==> src/rtl/key_enc_pkg.sv <==
// Shared types and byte tables for the UART key encoder: source indices,
// press/release codes, selection digits and the packed input register layout.
package key_enc_pkg;

  localparam int NUM_SRC = 17;
  localparam int IDX_W   = $clog2(NUM_SRC);

  typedef enum logic [IDX_W-1:0] {
    SRC_P1_UP, SRC_P1_DOWN, SRC_P1_LEFT, SRC_P1_RIGHT, SRC_P1_FIRE, SRC_P1_SKILL,
    SRC_P1_SEL, SRC_P1_READY,
    SRC_P2_UP, SRC_P2_DOWN, SRC_P2_RIGHT, SRC_P2_LEFT, SRC_P2_FIRE, SRC_P2_SKILL,
    SRC_P2_SEL, SRC_P2_READY,
    SRC_GAME_RESET
  } src_e;

  typedef enum logic {ST_IDLE, ST_SEND} enc_state_e;

  // Sources re-sent by the periodic refresh: everything except the three events.
  localparam logic [NUM_SRC-1:0] REFRESH_MASK = 17'h07F7F;

  localparam logic [7:0] PRESS_CODE [NUM_SRC] = '{
    8'h77, 8'h73, 8'h61, 8'h64, 8'h68, 8'h6A, 8'h00, 8'h71,
    8'h69, 8'h6B, 8'h6C, 8'h6F, 8'h6E, 8'h6D, 8'h00, 8'h70, 8'h72
  };

  localparam logic [7:0] RELEASE_CODE [NUM_SRC] = '{
    8'h57, 8'h53, 8'h41, 8'h44, 8'h48, 8'h4A, 8'h00, 8'h71,
    8'h49, 8'h4B, 8'h4C, 8'h4F, 8'h4E, 8'h4D, 8'h00, 8'h70, 8'h72
  };

  localparam logic [7:0] P1_SEL_CODE [4] = '{8'h31, 8'h32, 8'h33, 8'h34};
  localparam logic [7:0] P2_SEL_CODE [4] = '{8'h37, 8'h38, 8'h39, 8'h30};

  // Key bit order within a player field follows the source index order.
  typedef struct packed {
    logic       game_reset;
    logic       p2_ready;
    logic [1:0] p2_sel;
    logic [5:0] p2_key;
    logic       p1_ready;
    logic [1:0] p1_sel;
    logic [5:0] p1_key;
  } key_in_t;

  function automatic logic [7:0] src_code(input logic [IDX_W-1:0] idx, input logic [1:0] val);
    logic [7:0] code;
    if (idx == SRC_P1_SEL)      code = P1_SEL_CODE[val];
    else if (idx == SRC_P2_SEL) code = P2_SEL_CODE[val];
    else if (val[0])            code = PRESS_CODE[idx];
    else                        code = RELEASE_CODE[idx];
    return code;
  endfunction

endpackage

==> src/rtl/key_enc_rr_arb.sv <==
// Round-robin arbiter over the encoder sources; combinational one-hot grant,
// search starts one past the registered last_grant, which moves only on upd_vld.
module key_enc_rr_arb
  import key_enc_pkg::*;
(
  input  logic               clk,
  input  logic               rstn,
  input  logic [NUM_SRC-1:0] req,
  input  logic               upd_vld,
  input  logic [NUM_SRC-1:0] upd_gnt,
  output logic [NUM_SRC-1:0] gnt,
  output logic               any_req
);

  logic [IDX_W-1:0] last_grant_q, last_grant_d;
  logic [IDX_W-1:0] idx;
  logic             found;

  always_comb begin
    gnt   = '0;
    found = 1'b0;
    idx   = '0;
    for (int k = 1; k <= NUM_SRC; k++) begin
      idx = IDX_W'((int'(last_grant_q) + k) % NUM_SRC);
      if (!found && req[idx]) begin
        gnt[idx] = 1'b1;
        found    = 1'b1;
      end
    end
  end

  always_comb begin
    last_grant_d = last_grant_q;
    if (upd_vld) begin
      for (int i = 0; i < NUM_SRC; i++) begin
        if (upd_gnt[i]) last_grant_d = IDX_W'(i);
      end
    end
  end

  always_ff @(posedge clk) begin
    if (!rstn) last_grant_q <= IDX_W'(NUM_SRC - 1);
    else       last_grant_q <= last_grant_d;
  end

  assign any_req = |req;

endmodule

==> src/rtl/uart_key_encoder.sv <==
// Encodes player-control level changes and confirm edges into one-byte key codes on a valid/ready
// byte stream; ~2 cycles input-to-valid, bytes held until tx_ready. Periodic resend: KEY_ENC_REFRESH_EN.
module uart_key_encoder
  import key_enc_pkg::*;
#(
  parameter int unsigned REFRESH_CYCLES = 50_000_000
) (
  input  logic       clk,
  input  logic       rstn,
  input  logic       p1_up,
  input  logic       p1_down,
  input  logic       p1_left,
  input  logic       p1_right,
  input  logic       p1_fire,
  input  logic       p1_skill,
  input  logic [1:0] p1_skill_sel,
  input  logic       p1_ready,
  input  logic       p2_up,
  input  logic       p2_down,
  input  logic       p2_left,
  input  logic       p2_right,
  input  logic       p2_fire,
  input  logic       p2_skill,
  input  logic [1:0] p2_skill_sel,
  input  logic       p2_ready,
  input  logic       game_reset_req,
  output logic [7:0] tx_data,
  output logic       tx_valid,
  input  logic       tx_ready
);

  if (REFRESH_CYCLES < 2) begin : g_bad_refresh
    $error("REFRESH_CYCLES must be at least 2");
  end

  key_in_t            in_d, in_q;
  logic [2:0]         evt_d1_q, evt_d1_d, evt_rise;
  logic [11:0]        sent_state_q, sent_state_d;
  logic [1:0]         sent_sel1_q, sent_sel1_d, sent_sel2_q, sent_sel2_d;
  logic [2:0]         evt_pend_q, evt_pend_d;
  enc_state_e         state_q, state_d;
  logic [7:0]         tx_data_q, tx_data_d;
  logic               tx_valid_q, tx_valid_d;
  logic [NUM_SRC-1:0] cur_gnt_q, cur_gnt_d;
  logic [1:0]         cur_val_q, cur_val_d;
  logic [NUM_SRC-1:0] pend, gnt, rfsh_flags;
  logic               any_req, accept;
  logic [IDX_W-1:0]   gnt_idx;
  logic [1:0]         src_val [NUM_SRC];
  logic [1:0]         gnt_val;

  always_comb begin
    in_d            = '0;
    in_d.p1_key     = {p1_skill, p1_fire, p1_right, p1_left, p1_down, p1_up};
    in_d.p1_sel     = p1_skill_sel;
    in_d.p1_ready   = p1_ready;
    in_d.p2_key     = {p2_skill, p2_fire, p2_left, p2_right, p2_down, p2_up};
    in_d.p2_sel     = p2_skill_sel;
    in_d.p2_ready   = p2_ready;
    in_d.game_reset = game_reset_req;
  end

  assign evt_d1_d = {in_q.game_reset, in_q.p2_ready, in_q.p1_ready};
  assign evt_rise = evt_d1_d & ~evt_d1_q;
  assign accept   = tx_valid_q & tx_ready;

`ifdef KEY_ENC_REFRESH_EN
  localparam int CNT_W = $clog2(REFRESH_CYCLES);

  logic [CNT_W-1:0]   rfsh_cnt_q, rfsh_cnt_d;
  logic [NUM_SRC-1:0] rfsh_q, rfsh_d;
  logic               rfsh_wrap;

  // A wrap landing on the same edge as an accept re-arms that source.
  always_comb begin
    rfsh_wrap  = (rfsh_cnt_q == CNT_W'(REFRESH_CYCLES - 1));
    rfsh_cnt_d = rfsh_wrap ? '0 : rfsh_cnt_q + 1'b1;
    rfsh_d     = rfsh_q;
    if (accept)    rfsh_d = rfsh_d & ~cur_gnt_q;
    if (rfsh_wrap) rfsh_d = rfsh_d | REFRESH_MASK;
  end

  always_ff @(posedge clk) begin
    if (!rstn) begin
      rfsh_cnt_q <= '0;
      rfsh_q     <= '0;
    end else begin
      rfsh_cnt_q <= rfsh_cnt_d;
      rfsh_q     <= rfsh_d;
    end
  end

  assign rfsh_flags = rfsh_q;
`else
  assign rfsh_flags = '0;
`endif

  always_comb begin
    pend        = '0;
    pend[5:0]   = in_q.p1_key ^ sent_state_q[5:0];
    pend[6]     = (in_q.p1_sel != sent_sel1_q);
    pend[7]     = evt_pend_q[0];
    pend[13:8]  = in_q.p2_key ^ sent_state_q[11:6];
    pend[14]    = (in_q.p2_sel != sent_sel2_q);
    pend[15]    = evt_pend_q[1];
    pend[16]    = evt_pend_q[2];
    pend        = pend | rfsh_flags;
  end

  key_enc_rr_arb u_arb (
    .clk     (clk),
    .rstn    (rstn),
    .req     (pend),
    .upd_vld (accept),
    .upd_gnt (cur_gnt_q),
    .gnt     (gnt),
    .any_req (any_req)
  );

  // Value to be encoded per source: key level in bit 0, or the 2-bit selection.
  always_comb begin
    for (int i = 0; i < NUM_SRC; i++) src_val[i] = 2'b01;
    for (int i = 0; i < 6; i++) begin
      src_val[i]     = {1'b0, in_q.p1_key[i]};
      src_val[i + 8] = {1'b0, in_q.p2_key[i]};
    end
    src_val[SRC_P1_SEL] = in_q.p1_sel;
    src_val[SRC_P2_SEL] = in_q.p2_sel;
  end

  always_comb begin
    gnt_idx = '0;
    for (int i = 0; i < NUM_SRC; i++) begin
      if (gnt[i]) gnt_idx = IDX_W'(i);
    end
    gnt_val = src_val[gnt_idx];
  end

  // A fresh edge on the accept cycle arrived after the grant, so it stays pending.
  always_comb begin
    evt_pend_d = evt_pend_q;
    if (accept) evt_pend_d = evt_pend_d & ~{cur_gnt_q[SRC_GAME_RESET], cur_gnt_q[SRC_P2_READY],
                                            cur_gnt_q[SRC_P1_READY]};
    evt_pend_d = evt_pend_d | evt_rise;
  end

  always_comb begin
    state_d      = state_q;
    tx_data_d    = tx_data_q;
    tx_valid_d   = tx_valid_q;
    cur_gnt_d    = cur_gnt_q;
    cur_val_d    = cur_val_q;
    sent_state_d = sent_state_q;
    sent_sel1_d  = sent_sel1_q;
    sent_sel2_d  = sent_sel2_q;
    case (state_q)
      ST_IDLE: begin
        if (any_req) begin
          tx_data_d  = src_code(gnt_idx, gnt_val);
          tx_valid_d = 1'b1;
          cur_gnt_d  = gnt;
          cur_val_d  = gnt_val;
          state_d    = ST_SEND;
        end
      end
      ST_SEND: begin
        if (accept) begin
          tx_valid_d = 1'b0;
          state_d    = ST_IDLE;
          for (int i = 0; i < 6; i++) begin
            if (cur_gnt_q[i])     sent_state_d[i]     = cur_val_q[0];
            if (cur_gnt_q[i + 8]) sent_state_d[i + 6] = cur_val_q[0];
          end
          if (cur_gnt_q[SRC_P1_SEL]) sent_sel1_d = cur_val_q;
          if (cur_gnt_q[SRC_P2_SEL]) sent_sel2_d = cur_val_q;
        end
      end
      default: state_d = ST_IDLE;
    endcase
  end

  always_ff @(posedge clk) begin
    if (!rstn) begin
      in_q         <= '0;
      evt_d1_q     <= '0;
      sent_state_q <= '0;
      sent_sel1_q  <= '0;
      sent_sel2_q  <= '0;
      evt_pend_q   <= '0;
      state_q      <= ST_IDLE;
      tx_data_q    <= '0;
      tx_valid_q   <= 1'b0;
      cur_gnt_q    <= '0;
      cur_val_q    <= '0;
    end else begin
      in_q         <= in_d;
      evt_d1_q     <= evt_d1_d;
      sent_state_q <= sent_state_d;
      sent_sel1_q  <= sent_sel1_d;
      sent_sel2_q  <= sent_sel2_d;
      evt_pend_q   <= evt_pend_d;
      state_q      <= state_d;
      tx_data_q    <= tx_data_d;
      tx_valid_q   <= tx_valid_d;
      cur_gnt_q    <= cur_gnt_d;
      cur_val_q    <= cur_val_d;
    end
  end

  assign tx_data  = tx_data_q;
  assign tx_valid = tx_valid_q;

endmodule

==> config.mk <==
export PLATFORM = ihp-sg13g2
export DESIGN_NAME = uart_key_encoder
export DESIGN_NICKNAME = d
export VERILOG_FILES = /design/src/rtl/key_enc_pkg.sv /design/src/rtl/key_enc_rr_arb.sv /design/src/rtl/uart_key_encoder.sv
export SDC_FILE = /design/constraint.sdc
export NUM_CORES = 1
export LEC_CHECK = 0
export BUFFER_PORTS_ARGS = -buffer_cell sg13g2_buf_4
export CAP_MARGIN = 30
export CORE_ASPECT_RATIO = 1.75
export CORE_MARGIN = 20
export CORE_UTILIZATION = 30
export CTS_BUF_LIST = sg13g2_buf_8 sg13g2_buf_16
export DETAILED_ROUTE_END_ITERATION = 8
export PLACE_DENSITY_LB_ADDON = 0.25
export SLEW_MARGIN = 20
export SYNTH_ARGS = -nofsm -noshare
export SYNTH_HDL_FRONTEND = slang
export SYNTH_SLANG_ARGS = --single-unit
==> constraint.sdc <==
create_clock -name clk -period 5.75 [get_ports clk]
set_clock_uncertainty 0.05 [all_clocks]
set_input_delay 0.575 -clock clk [delete_from_list [all_inputs] [get_ports clk]]
set_output_delay 0.575 -clock clk [all_outputs]
set_load 0.005 [all_outputs]
Yosys cells after proc, flatten, opt, wreduce, memory -nomap -nowiden
Memory sizes are Yosys's and may differ from the RTL's.
Index checks and enable logic that the tools add are counted.
{"block": "op_classes", "n_bitwise": 27, "eq_ne": 6, "muxes": 157, "order_cmp": 36, "add_sub_neg": 17, "reduce_logical": 68, "n_div": 17}
{"cell": "$mod A32 B6 Y32 const B", "count": 17}
{"cell": "$mux W17", "count": 17}
{"cell": "$or A17 B17 Y17", "count": 16}
{"cell": "$mux W5", "count": 32}
{"cell": "$lt A5 B6 Y1 const B", "count": 17}
{"cell": "$mux W8", "count": 11}
{"cell": "$bmux W1 S5", "count": 17}
{"cell": "$demux W1 S5", "count": 17}
{"cell": "$ge A5 B1 Y1 const B", "count": 17}
{"cell": "$mux W1", "count": 55}
{"cell": "$add A5 B4 Y6 const B", "count": 8}
{"cell": "$reduce_and A3 Y1", "count": 14}
{"cell": "$logic_and A1 B1 Y1", "count": 33}
{"cell": "$bmux W8 S2", "count": 2}
{"cell": "$add A5 B3 Y6 const B", "count": 4}
{"cell": "$reduce_bool A17 Y1", "count": 1}
{"cell": "$reduce_or A17 Y1", "count": 1}
{"cell": "$logic_not A1 Y1", "count": 16}
{"cell": "$add A5 B2 Y6 const B", "count": 2}
{"cell": "$add A5 B5 Y6 const B", "count": 2}
{"cell": "$xor A6 B6 Y6", "count": 2}
{"cell": "$bmux W2 S5", "count": 1}
{"cell": "$add A5 B1 Y6 const B", "count": 1}
{"cell": "$and A3 B3 Y3", "count": 2}
{"cell": "17 further kinds", "count": 23}
{"block": "totals", "word_cells": 359, "ff_bits": 75, "memories": 2, "romBits": 512, "input_bits": 22, "out_inout_bits": 9}
{"name": "(no name shown)", "depth": 32, "width": 8, "rd": 1, "rd_clocked_by_memory_dff": 0, "write_ports": 0, "line": "key_enc_pkg.sv:50", "source": "else code = RELEASE_CODE[idx];"}
{"name": "(no name shown)", "depth": 32, "width": 8, "rd": 1, "rd_clocked_by_memory_dff": 0, "write_ports": 0, "line": "key_enc_pkg.sv:49", "source": "else if (val[0]) code = PRESS_CODE[idx];"}

Logic depth before layout (Yosys ltp)
Gate-level depths: netlist of the first run.
{"block": "logic_depth", "word_depth": 79, "mapped_depth": 31, "depth_no_buf": 18}

Modules after synthesis
Synthesis of the first run repeated with hierarchy kept, for this count alone.
{"block": "unflattened", "cells_unflattened": 1984, "hier_area_um2": 23065.8}
{"module": "key_enc_rr_arb", "area_each_um2": 16570.5, "instances": 1, "cells_each": 1578, "seq_area_each_um2": 244.9}
{"module": "uart_key_encoder", "area_each_um2": 6495.3, "instances": 1, "cells_each": 406, "seq_area_each_um2": 3380.2}

Worst setup path after synthesis of the first run
Ideal clock, no wire load.
{"block": "synth_timing", "path_kind": "register to register", "start": "reg u_arb.last_grant_q[4]", "end": "reg tx_data_q[0] (netlist: tx_data[0])", "setup_time_ps": 122, "path_buffers": 12, "required_ps": 5578, "period_less_slack_ps": 3446, "stages_incl_launch_ff": 31, "setup_slack_ps": 2304, "t_arrival_ps": 3274, "cell_sequence": "dfrbpq_1 buf_16 nand3b_1 buf_4 xnor2_1 buf_4 mux4_1 a221oi_1 a221oi_1 buf_4 or4_1 buf_4 buf_8 nor4_2 nand2_2 buf_4 nor4_2 buf_8 a22oi_1 and3_1 buf_4 nand3_1 buf_8 or2_2 buf_8 a221oi_1 a22oi_1 buf_8 a21oi_2 a221oi_1 nor2_1"}
{"block": "synth_between", "elab_chain_cells": 79, "word_cells_on_any_way": 272, "cone_classes": "add/sub (17); div (17); order compare (34); eq/ne (2); mux (133); bitwise (18); reduce/logical (49); memory (2)"}
{"item": "start, declared", "line": "key_enc_rr_arb.sv:15", "source": "logic [IDX_W-1:0] last_grant_q, last_grant_d;"}
{"item": "start signal, assigned", "line": "key_enc_rr_arb.sv:42", "source": "if (!rstn) last_grant_q <= IDX_W'(NUM_SRC - 1);"}
{"item": "start signal, assigned", "line": "key_enc_rr_arb.sv:43", "source": "else last_grant_q <= last_grant_d;"}
{"item": "branches (longest 52 deep; another with $mod A32 B6 Y32)"}
{"item": "$mux W17 *", "line": "key_enc_rr_arb.sv:25", "source": "if (!found && req[idx]) begin"}
{"item": "$mux W1", "line": "uart_key_encoder.sv:134", "source": "if (gnt[i]) gnt_idx = IDX_W'(i);"}
{"item": "$mux W5 (14 in a row)", "line": "uart_key_encoder.sv:134"}
{"item": "$mux W5 *", "line": "uart_key_encoder.sv:134"}
{"item": "$not A5 Y6 (not written as such)", "line": "key_enc_pkg.sv:49, key_enc_pkg.sv:50, uart_key_encoder.sv:136"}
{"item": "$bmux W2 S5", "line": "uart_key_encoder.sv:136", "source": "gnt_val = src_val[gnt_idx];"}
{"item": "$mux W2 (not written as such) (2 in a row)", "line": "uart_key_encoder.sv:136"}
{"item": "$not A2 Y3 (not written as such)", "line": "key_enc_pkg.sv:47, key_enc_pkg.sv:48"}
{"item": "$bmux W8 S2", "line": "key_enc_pkg.sv:48", "source": "else if (idx == SRC_P2_SEL) code = P2_SEL_CODE[val];"}
{"item": "$mux W8 (not written as such) (2 in a row)", "line": "key_enc_pkg.sv:48"}
{"item": "$mux W8", "line": "key_enc_pkg.sv:48"}
{"item": "$mux W8 *", "line": "key_enc_pkg.sv:47", "source": "if (idx == SRC_P1_SEL) code = P1_SEL_CODE[val];"}
{"item": "end signal, assigned", "line": "uart_key_encoder.sv:203", "source": "tx_data_q <= tx_data_d;"}
{"item": "end, declared", "line": "uart_key_encoder.sv:42", "source": "logic [7:0] tx_data_q, tx_data_d;"}
Mark *: on every way between the ends. The select of a mux whose other input is x is not followed.
A chain may end at the register's enable or synchronous reset.

Final worst setup path of the first run
{"block": "layout_timing", "start": "reg u_arb.last_grant_q[4]", "end": "reg tx_data_q[3] (netlist: tx_data[3])"}
The elaborated chain is that of the path after synthesis.

==> impl_metrics.yaml, run 1 <==
outcome:
  outcome: "finished, violations left"
  violations: "max-fanout violations"
layout:
  layout_commonest_cell: "buf_1"
  num-nets-final: 1971
  antenna_cells: 0
  syn_to_final_growth_pct: -1.37
  instances_no_fill: 1953
  drive_above_1_share_pct: 4.92
  final_cell_mix: "buf_1, nand2_1, nor2_1, o21ai_1, a21oi_1"
setup_path:
  crit_start: "u_arb.last_grant_q[4]$_SDFFE_PN1P_"
  ff2ff_setup_slack_ns: 0.23
  cp_data_required_time_ns: 5.79
  endpoint: "tx_data[3]$_SDFFE_PN0P_"
  r2r_cells: 21
  start_kind: "register"
  critical_path.max_fanout: 8
  r2r_end: "tx_data[3]$_SDFFE_PN0P_"
  cp_data_arrival_time_ns: 5.57
  crit_type: "reg2reg"
  reg2reg_from: "u_arb.last_grant_q[4]$_SDFFE_PN1P_"
  worstSetupEndpointType: "register"
routing:
  route.metal3.wl_um: 29600
  vias_per_cell: 8.30
  ant_nets: 0
  vias: 16200
  wl_per_cell_um: 47.3
  drt_iter0_markers: 2105
  wl_um: 92300
  firstDrtPassIters: 5
  wl_metal4_um: 24900
  wl_metal2_um: 37400
  drc: 0
clock_network:
  cts-buffers-inserted: 17
  holdBufCountCts: 0
  cts_tree: "built"
  cts_setup_buffers: 0
  cts.clk_slew.worst_paths_ns: 0.02
  clock-sinks: 74
  cts-root-buf: "buf_16"
  clk_latency_ns: 0.22
  h-tree-depth: 4
  cts_resized: 0
  cts_max_path_buffers: 2
power_and_ir_drop:
  power_density_mw_per_mm2: 127
  ir_drop_v: 0.00196
  p_leak_nw: 3380
timing:
  timing.fmax_mhz: 181
  fin_setup_tns_ns: 0
  hold_viol: 0
  finalSetupViolations: 0
  drv_slew: 0
  post-route-period-util_pct: 96.0
  max-slew-margin-rel_pct: 71.8
  drv_fanout: 1
  layout_setup_ws_ns: 0.229
  finalCriticalPeriod_ns: 5.52
  rsz0062_at_grt: "no"
  worst_pin_slew_ns: 0.707
placed_design:
  port_buffers: 29
  dpl.hpwl_um: 77500
  place.gp.congestion: 0.742
  pre_cts_ws_ns: 0.459
  dp.cells: 1930
global_routing:
  antenna_found_initial: 0
  globalRouteTotalUtil_pct: 11.6
  overflow: 0
  grt_pass1_wl_um: 127000
  grt_pass1_vias: 14700
  grt_max_degree: 17
yosys:
  synth_top_area_share_pct: 15.5
  netlist-cell-type-count: 41
  synthCells: 1907
  ys_seq_area_share_pct: 15.5
  ys_top_cells_by_area: "dfrbpq_1, mux2_1, a221oi_1"
  synthFlopType: "dfrbpq_1"
  syn_area_mm2: 0.0234
  yosysWarnings: 1
  syn_area_per_cell_um2: 12.2
  synth_top_cell_by_area: "dfrbpq_1"
  ys_seq_elements: 74
floorplan:
  core_mm2: 0.0765
  ios: 31
  die_height_um: 409
  die_area_mm2: 0.103
  num_rows: 96
  n_tap_cell: 0
  initial_core_util_pct: 30.6
  die_w_um: 251
worst_hold_path:
  min_path_type: "reg2reg"
run:
  drv_cap: 0
how the worst min path moves through the flow:
stage                            from                endpoint  slack [ns]  cells after the start
6_report       evt_d1_d[0]$_SDFF_PN0_  evt_d1_q[0]$_SDFF_PN0_        0.23                      1
5_1_grt        evt_d1_d[0]$_SDFF_PN0_  evt_d1_q[0]$_SDFF_PN0_        0.24                      1
4_1_cts        evt_d1_d[0]$_SDFF_PN0_  evt_d1_q[0]$_SDFF_PN0_        0.23                      1
3_5_place_dp   evt_d1_d[0]$_SDFF_PN0_  evt_d1_q[0]$_SDFF_PN0_        0.22                      1
3_3_place_gp   evt_d1_d[0]$_SDFF_PN0_  evt_d1_q[0]$_SDFF_PN0_        0.21                      1
2_1_floorplan  evt_d1_d[0]$_SDFF_PN0_  evt_d1_q[0]$_SDFF_PN0_        0.21                      1
area by class of cell:
cell class | count | area [um2]
Sequential cell | 74 | 3630
Clock inverter | 6 | 32.7
Fill cell | 5417 | 53400
Clock buffer | 17 | 771
Tie cell | 75 | 544
Inverter | 28 | 161
Multi-Input combinational cell | 1483 | 15700
Timing Repair Buffer | 270 | 2200
sequential cells by signal, summed over array words and instances, names as in the netlist, 2 cells and up:
name,flops
tx_data,7
cur_val_q,2
evt_d1_d,3
evt_pend_q,3
sent_sel1_q,2
sent_state_q,12
evt_d1_q,3
cur_gnt_q,17
in_q,16
sent_sel2_q,2
u_arb.last_grant_q,5
layer usage:
layer | global-route usage [%] | part of all wire (%) | vias to the layer above
Metal1 | - | - | 6885
Metal2 | 28.1 | 41 | 7538
Metal4 | 7.94 | 27 | 101
Metal5 | 0 | 0.40 | -
Metal3 | 12.9 | 32 | 1678
per-stage QoR:
| stage | utilization [%] | total power [mW] | instance area [um2] | hold slack [ns] |
|---|---|---|---|---|
| floorplan | - | 2.07 | 23900 | 0.205 |
| global placement | 29.1 | 2.26 | 22200 | 0.209 |
| detailed placement | 29.1 | 2.26 | 22200 | 0.224 |
| CTS | 30.1 | 2.88 | 23000 | 0.229 |
| global route | 30.1 | 3.06 | 23000 | 0.245 |
| finish | 30.1 | 2.93 | 23000 | 0.225 |
power by group:
group	switching [mW]	internal, mW	total, mW
logic	1.01	0.524	1.54
clock network	0.174	0.429	0.606
registers	0.0343	0.755	0.789
total	1.22	1.71	2.93
cell families after synthesis:
logic type | count (synthesis) | share of synthesized area (%)
DFF | 74 | 15.5
and+or+nand+nor | 831 | 32.1
xor gates and xnor gates | 43 | 2.67
buffers and inverters | 348 | 17.2
AOI/OAI and AO/OA | 510 | 23.5
other | 2 | 0.0621
muxes | 99 | 8.97
synth_stat cells, types with 32 or more instances:
cell type,count
nand2_1,207
nor2_1,161
o21ai_1,145
a21oi_1,135
buf_1,116
a221oi_1,104
nand3_1,100
a22oi_1,90
mux2_1,84
buf_4,82
buf_2,76
dfrbpq_1,74
nor3_1,70
and2_1,61
buf_8,44
nand4_1,38
nand2b_1,33
a21o_1,32
worst max-delay path: stages, from the launching register on:
cell and delay [ns]:
dfrbpq_1 0.29, buf_1 0.22, buf_1 0.22, nand2b_1 0.28, buf_1 0.22, nor2_1 0.39
nand2_1 0.19, o21ai_1 0.18, a221oi_1 0.20, a221oi_1 0.49, nor3_1 0.32, a221oi_1 0.22
nor3_1 0.07, nor4_1 0.41, and3_1 0.27, nand4_1 0.39, or2_2 0.27, a221oi_1 0.15
a22oi_1 0.18, a21oi_2 0.15, xor2_1 0.14, o21ai_1 0.07
Power figures use the tool's default switching activity.
==> inputs of run 2 (changes only) <==
CAP_MARGIN = default   (was 30)
clock period = 6.9 ns   (was 5.75 ns; I/O delays follow)
==> impl_metrics.yaml, run 2 (synthesized netlist as in run 1, its figures left out) <==
floorplan:
  core_mm2: 0.0765
  die_w_um: 251
  die_height_um: 409
  n_tap_cell: 0
  ios: 31
  num_rows: 96
  initial_core_util_pct: 30.6
  die_area_mm2: 0.103
clock_network:
  cts.clk_slew.worst_paths_ns: 0.02
  holdBufCountCts: 0
  cts_tree: "built"
  cts_resized: 0
  cts-root-buf: "buf_16"
  cts_max_path_buffers: 2
  cts_setup_buffers: 0
  clk_latency_ns: 0.21
  clock-sinks: 74
  h-tree-depth: 4
  cts-buffers-inserted: 17
layout:
  fin_util_pct: 29.9
  largest_reg_flops: 17
  top_register: "cur_gnt_q"
  reg_top3: "cur_gnt_q (17), in_q (16), sent_state_q (12)"
  instances_no_fill: 1927
  n_fill_cell: 5386
  antenna_cells: 0
  layout_commonest_cell: "buf_1"
  num-nets-final: 1945
  syn_to_final_growth_pct: -2.28
  final_cell_mix: "buf_1, nand2_1, nor2_1, o21ai_1, a21oi_1"
  drive_above_1_share_pct: 4.31
placed_design:
  place.gp.congestion: 0.647
  port_buffers: 29
  dpl.hpwl_um: 74800
  dp.cells: 1904
global_routing:
  grt_max_degree: 17
  grt_pass1_wl_um: 125000
  grtUsagemetal3_pct: 13.0
  globalRouteTotalUtil_pct: 11.4
  use_metal2_pct: 27.7
  antenna_found_initial: 0
  grt_util_metal4_pct: 6.97
  overflow: 0
  busiest_layer: "Metal2"
  grt_pass1_vias: 14600
routing:
  drt_iter0_markers: 2176
  firstDrtPassIters: 5
  vias: 16100
  wl_per_cell_um: 46.7
  ant_nets: 0
  wl_um: 90000
  drc: 0
  vias_per_cell: 8.37
setup_path:
  crit_start: "u_arb.last_grant_q[3]$_SDFFE_PN0P_"
  cp_data_arrival_time_ns: 5.50
  worstSetupEndpointType: "register"
  critical_path.max_fanout: 8
  start_kind: "register"
  crit_type: "reg2reg"
  reg2reg_from: "u_arb.last_grant_q[3]$_SDFFE_PN0P_"
  cp_data_required_time_ns: 6.94
power_and_ir_drop:
  p_leak_nw: 3400
  finalPower_mw: 2.44
  power_density_mw_per_mm2: 107
  ir_drop_v: 0.00382
worst_hold_path:
  min_path_type: "reg2reg"
  hold_start: "evt_d1_d[1]$_SDFF_PN0_"
outcome:
  outcome: "finished, violations left"
  violations: "max-fanout violations"
timing:
  post-route-period-util_pct: 79.1
  drv_slew: 0
  fin_setup_tns_ns: 0
  finalSetupViolations: 0
  max-slew-margin-rel_pct: 64.1
  worst_pin_slew_ns: 0.900
  rsz0062_at_grt: "no"
  finalCriticalPeriod_ns: 5.46
  hold_viol: 0
  timing.fmax_mhz: 183
  drv_fanout: 1
run:
  drv_cap: 0
==> run 2: metrics by stage <==
| stage | hold slack [ns] | worst slack [ns] | instance area, um2 |
|---|---|---|---|
| 6_report | 0.223 | 1.44 | 22800 |
| 5_1_grt | 0.239 | 1.26 | 22800 |
| 4_1_cts | 0.225 | 1.63 | 22800 |
| 3_5_place_dp | 0.220 | 1.64 | 22000 |
| 3_3_place_gp | 0.213 | 1.66 | 22000 |
| 2_1_floorplan | 0.205 | 3.45 | 23900 |
==> run 2: critical path: stages (launching register included) <==
cell      delay, ns
dfrbpq_1       0.33
buf_1          0.19
buf_1          0.27
nor2b_1        0.28
o21ai_1        0.40
xnor2_1        0.19
and2_1         0.16
a22oi_1        0.08
a221oi_1       0.58
buf_1          0.30
nor2_1         0.15
nand4_1        0.10
nand4_1        0.27
a221oi_1       0.27
and4_1         0.32
nand4_1        0.41
or2_2          0.27
nand2b_1       0.10
a22oi_1        0.17
a21oi_2        0.16
a221oi_1       0.20
nor2_1         0.07
==> run 2: final timing paths <==
check | end | slack (ns) | depth (start not counted)
worst max-delay path | tx_data[0]$_SDFFE_PN0P_ | 1.44 | 21
worst min-delay path | evt_d1_q[1]$_SDFF_PN0_ | 0.22 | 1
worst max register to register | tx_data[0]$_SDFFE_PN0P_ | 1.44 | 21
worst min register to register | evt_d1_q[1]$_SDFF_PN0_ | 0.22 | 1
==> run 2: layout make-up <==
type	instances	area, um2	area share (%)
clock inverters	6	32.7	0.143
tie cells	75	544	2.38
multi-input cells	1483	15700	68.8
repair buffers	244	1980	8.69
clock buffers	17	771	3.38
inverters	28	161	0.707
flip-flops and latches	74	3630	15.9
==> run 2: metal layers <==
layer	up-vias	part of all wire, %	wire [um]
Metal5	-	0.31	277
Metal4	73	25	22200
Metal3	1660	33	29700
Metal2	7542	42	37900
Metal1	6845	-	-
==> run 2: power breakdown <==
group | total [mW] | switching, mW | internal, mW
registers | 0.658 | 0.0287 | 0.629
logic | 1.27 | 0.835 | 0.431
clock network | 0.512 | 0.152 | 0.358
==> inputs of run 3 (changes only) <==
clock period = 5.4 ns   (was 6.9 ns; I/O delays follow)
==> impl_metrics.yaml, run 3 (synthesized netlist as in run 1, its figures left out) <==
power_and_ir_drop:
  power_density_mw_per_mm2: 136
  ir_drop_v: 0.00439
  p_leak_nw: 3380
  finalPower_mw: 3.14
setup_path:
  start_kind: "register"
  ff2ff_setup_slack_ns: 0.33
  crit_type: "reg2reg"
  reg2reg_from: "u_arb.last_grant_q[0]$_SDFFE_PN0P_"
  cp_data_arrival_time_ns: 5.11
  critical_path.max_fanout: 8
  worstSetupEndpointType: "register"
  r2r_end: "tx_data[3]$_SDFFE_PN0P_"
  cp_data_required_time_ns: 5.45
  r2r_cells: 22
layout:
  instances_no_fill: 1972
  final_cell_mix: "buf_1, nand2_1, nor2_1, o21ai_1, a21oi_1"
  fin_util_pct: 30.3
  multi_input_area_mm2: 0.0157
  largest_reg_flops: 17
  n_fill_cell: 5395
  reg_top3: "cur_gnt_q (17), in_q (16), sent_state_q (12)"
  drive_above_1_share_pct: 4.92
  syn_to_final_growth_pct: -0.753
  antenna_cells: 0
  num-nets-final: 1990
  final_cell_area_mm2: 0.0232
  register_area_mm2: 0.00363
  top_register: "cur_gnt_q"
  layout_commonest_cell: "buf_1"
global_routing:
  grt_max_degree: 17
  grt_pass1_vias: 15000
  overflow: 0
  antenna_found_initial: 0
  grt_pass1_wl_um: 130000
  globalRouteTotalUtil_pct: 11.8
floorplan:
  n_tap_cell: 0
  ios: 31
  die_area_mm2: 0.103
  core_mm2: 0.0765
  initial_core_util_pct: 30.6
  die_w_um: 251
  num_rows: 96
  die_height_um: 409
placed_design:
  dpl.hpwl_um: 78900
  place.gp.congestion: 0.686
  place_area_mm2: 0.0224
  port_buffers: 29
  pre_cts_ws_ns: 0.492
  dp.cells: 1949
clock_network:
  cts_resized: 0
  cts_tree: "built"
  h-tree-depth: 4
  clock-sinks: 74
  cts_setup_buffers: 0
  cts_max_path_buffers: 2
  cts-buffers-inserted: 17
  cts-root-buf: "buf_16"
  holdBufCountCts: 0
  clk_latency_ns: 0.22
  cts.clk_slew.worst_paths_ns: 0.03
routing:
  firstDrtPassIters: 5
  vias: 16400
  ant_nets: 0
  vias_per_cell: 8.34
  drc: 0
  route.metal3.wl_um: 29600
  wl_per_cell_um: 47.5
  wl_metal4_um: 25200
  drt_iter0_markers: 2280
  wl_metal2_um: 38500
  wl_um: 93700
run:
  drv_cap: 0
worst_hold_path:
  min_path_type: "reg2reg"
  hold_end: "evt_d1_q[0]$_SDFF_PN0_"
  hold_depth: 1
  hold_start: "evt_d1_d[0]$_SDFF_PN0_"
timing:
  drv_slew: 0
  hold_viol: 0
  drv_fanout: 1
  timing.fmax_mhz: 197
  fin_setup_tns_ns: 0
  layout_setup_ws_ns: 0.334
  post-route-period-util_pct: 93.8
  finalSetupViolations: 0
  max-slew-margin-rel_pct: 67.3
  finalCriticalPeriod_ns: 5.07
  holdWs_ns: 0.228
  worst_pin_slew_ns: 0.820
  rsz0062_at_grt: "no"
outcome:
  outcome: "finished, violations left"
  violations: "max-fanout violations"
run 3: cell types whose count changed in the layout (fill, tap and decap cells not counted):
cell,before,now
buf_1,214,245
buf_2,1,14
buf_4,29,30
run 3: worst max path at each step:
stage,startpoint,endpoint,slack (ns),cells past startpoint
5_1_grt,u_arb.last_grant_q[0]$_SDFFE_PN0P_,tx_data[0]$_SDFFE_PN0P_,0.04,22
4_1_cts,u_arb.last_grant_q[0]$_SDFFE_PN0P_,tx_data[0]$_SDFFE_PN0P_,0.46,23
3_5_place_dp,u_arb.last_grant_q[0]$_SDFFE_PN0P_,tx_data[0]$_SDFFE_PN0P_,0.49,23
2_1_floorplan,u_arb.last_grant_q[4]$_SDFFE_PN1P_,tx_data[0]$_SDFFE_PN0P_,1.95,30
6_report,u_arb.last_grant_q[0]$_SDFFE_PN0P_,tx_data[3]$_SDFFE_PN0P_,0.33,22
3_3_place_gp,u_arb.last_grant_q[4]$_SDFFE_PN1P_,tx_data[3]$_SDFFE_PN0P_,0.55,19
run 3: per-layer routing:
layer   global-route usage, %  vias to the layer above  share of wire, %
Metal5                      0                        -              0.48
Metal4                   7.74                      102                27
Metal3                   12.9                     1720                32
Metal2                   29.2                     7704                41
Metal1                      -                     6922                 -
run 3: where the power goes:
group          internal [mW]  switching (mW)  total, mW
clock                  0.457           0.193      0.652
sequential             0.804          0.0420      0.846
combinational          0.561            1.08       1.65
total                   1.82            1.32       3.14
run 3: area by class of cell:
| type | count | area share (%) |
|---|---|---|
| clock buffer | 17 | 3.33 |
| clock inverter | 6 | 0.141 |
| inverter | 28 | 0.697 |
| multi-input combinational | 1483 | 67.8 |
| sequential | 74 | 15.6 |
| tie | 75 | 2.35 |
| timing repair buffer | 289 | 10.1 |
run 3: worst max-delay path: stages (launching register included):
cell	delay [ns]
dfrbpq_1	0.28
buf_1	0.18
buf_1	0.12
nand2b_1	0.28
buf_1	0.21
nor2_1	0.40
nand2_1	0.16
o21ai_1	0.13
a221oi_1	0.14
a221oi_1	0.53
a221oi_1	0.31
nand3_1	0.24
nor2_1	0.21
a221oi_1	0.21
and4_1	0.20
nand3_1	0.23
buf_1	0.18
or2_2	0.17
a221oi_1	0.14
a22oi_1	0.18
a21oi_2	0.16
xor2_1	0.15
o21ai_1	0.07
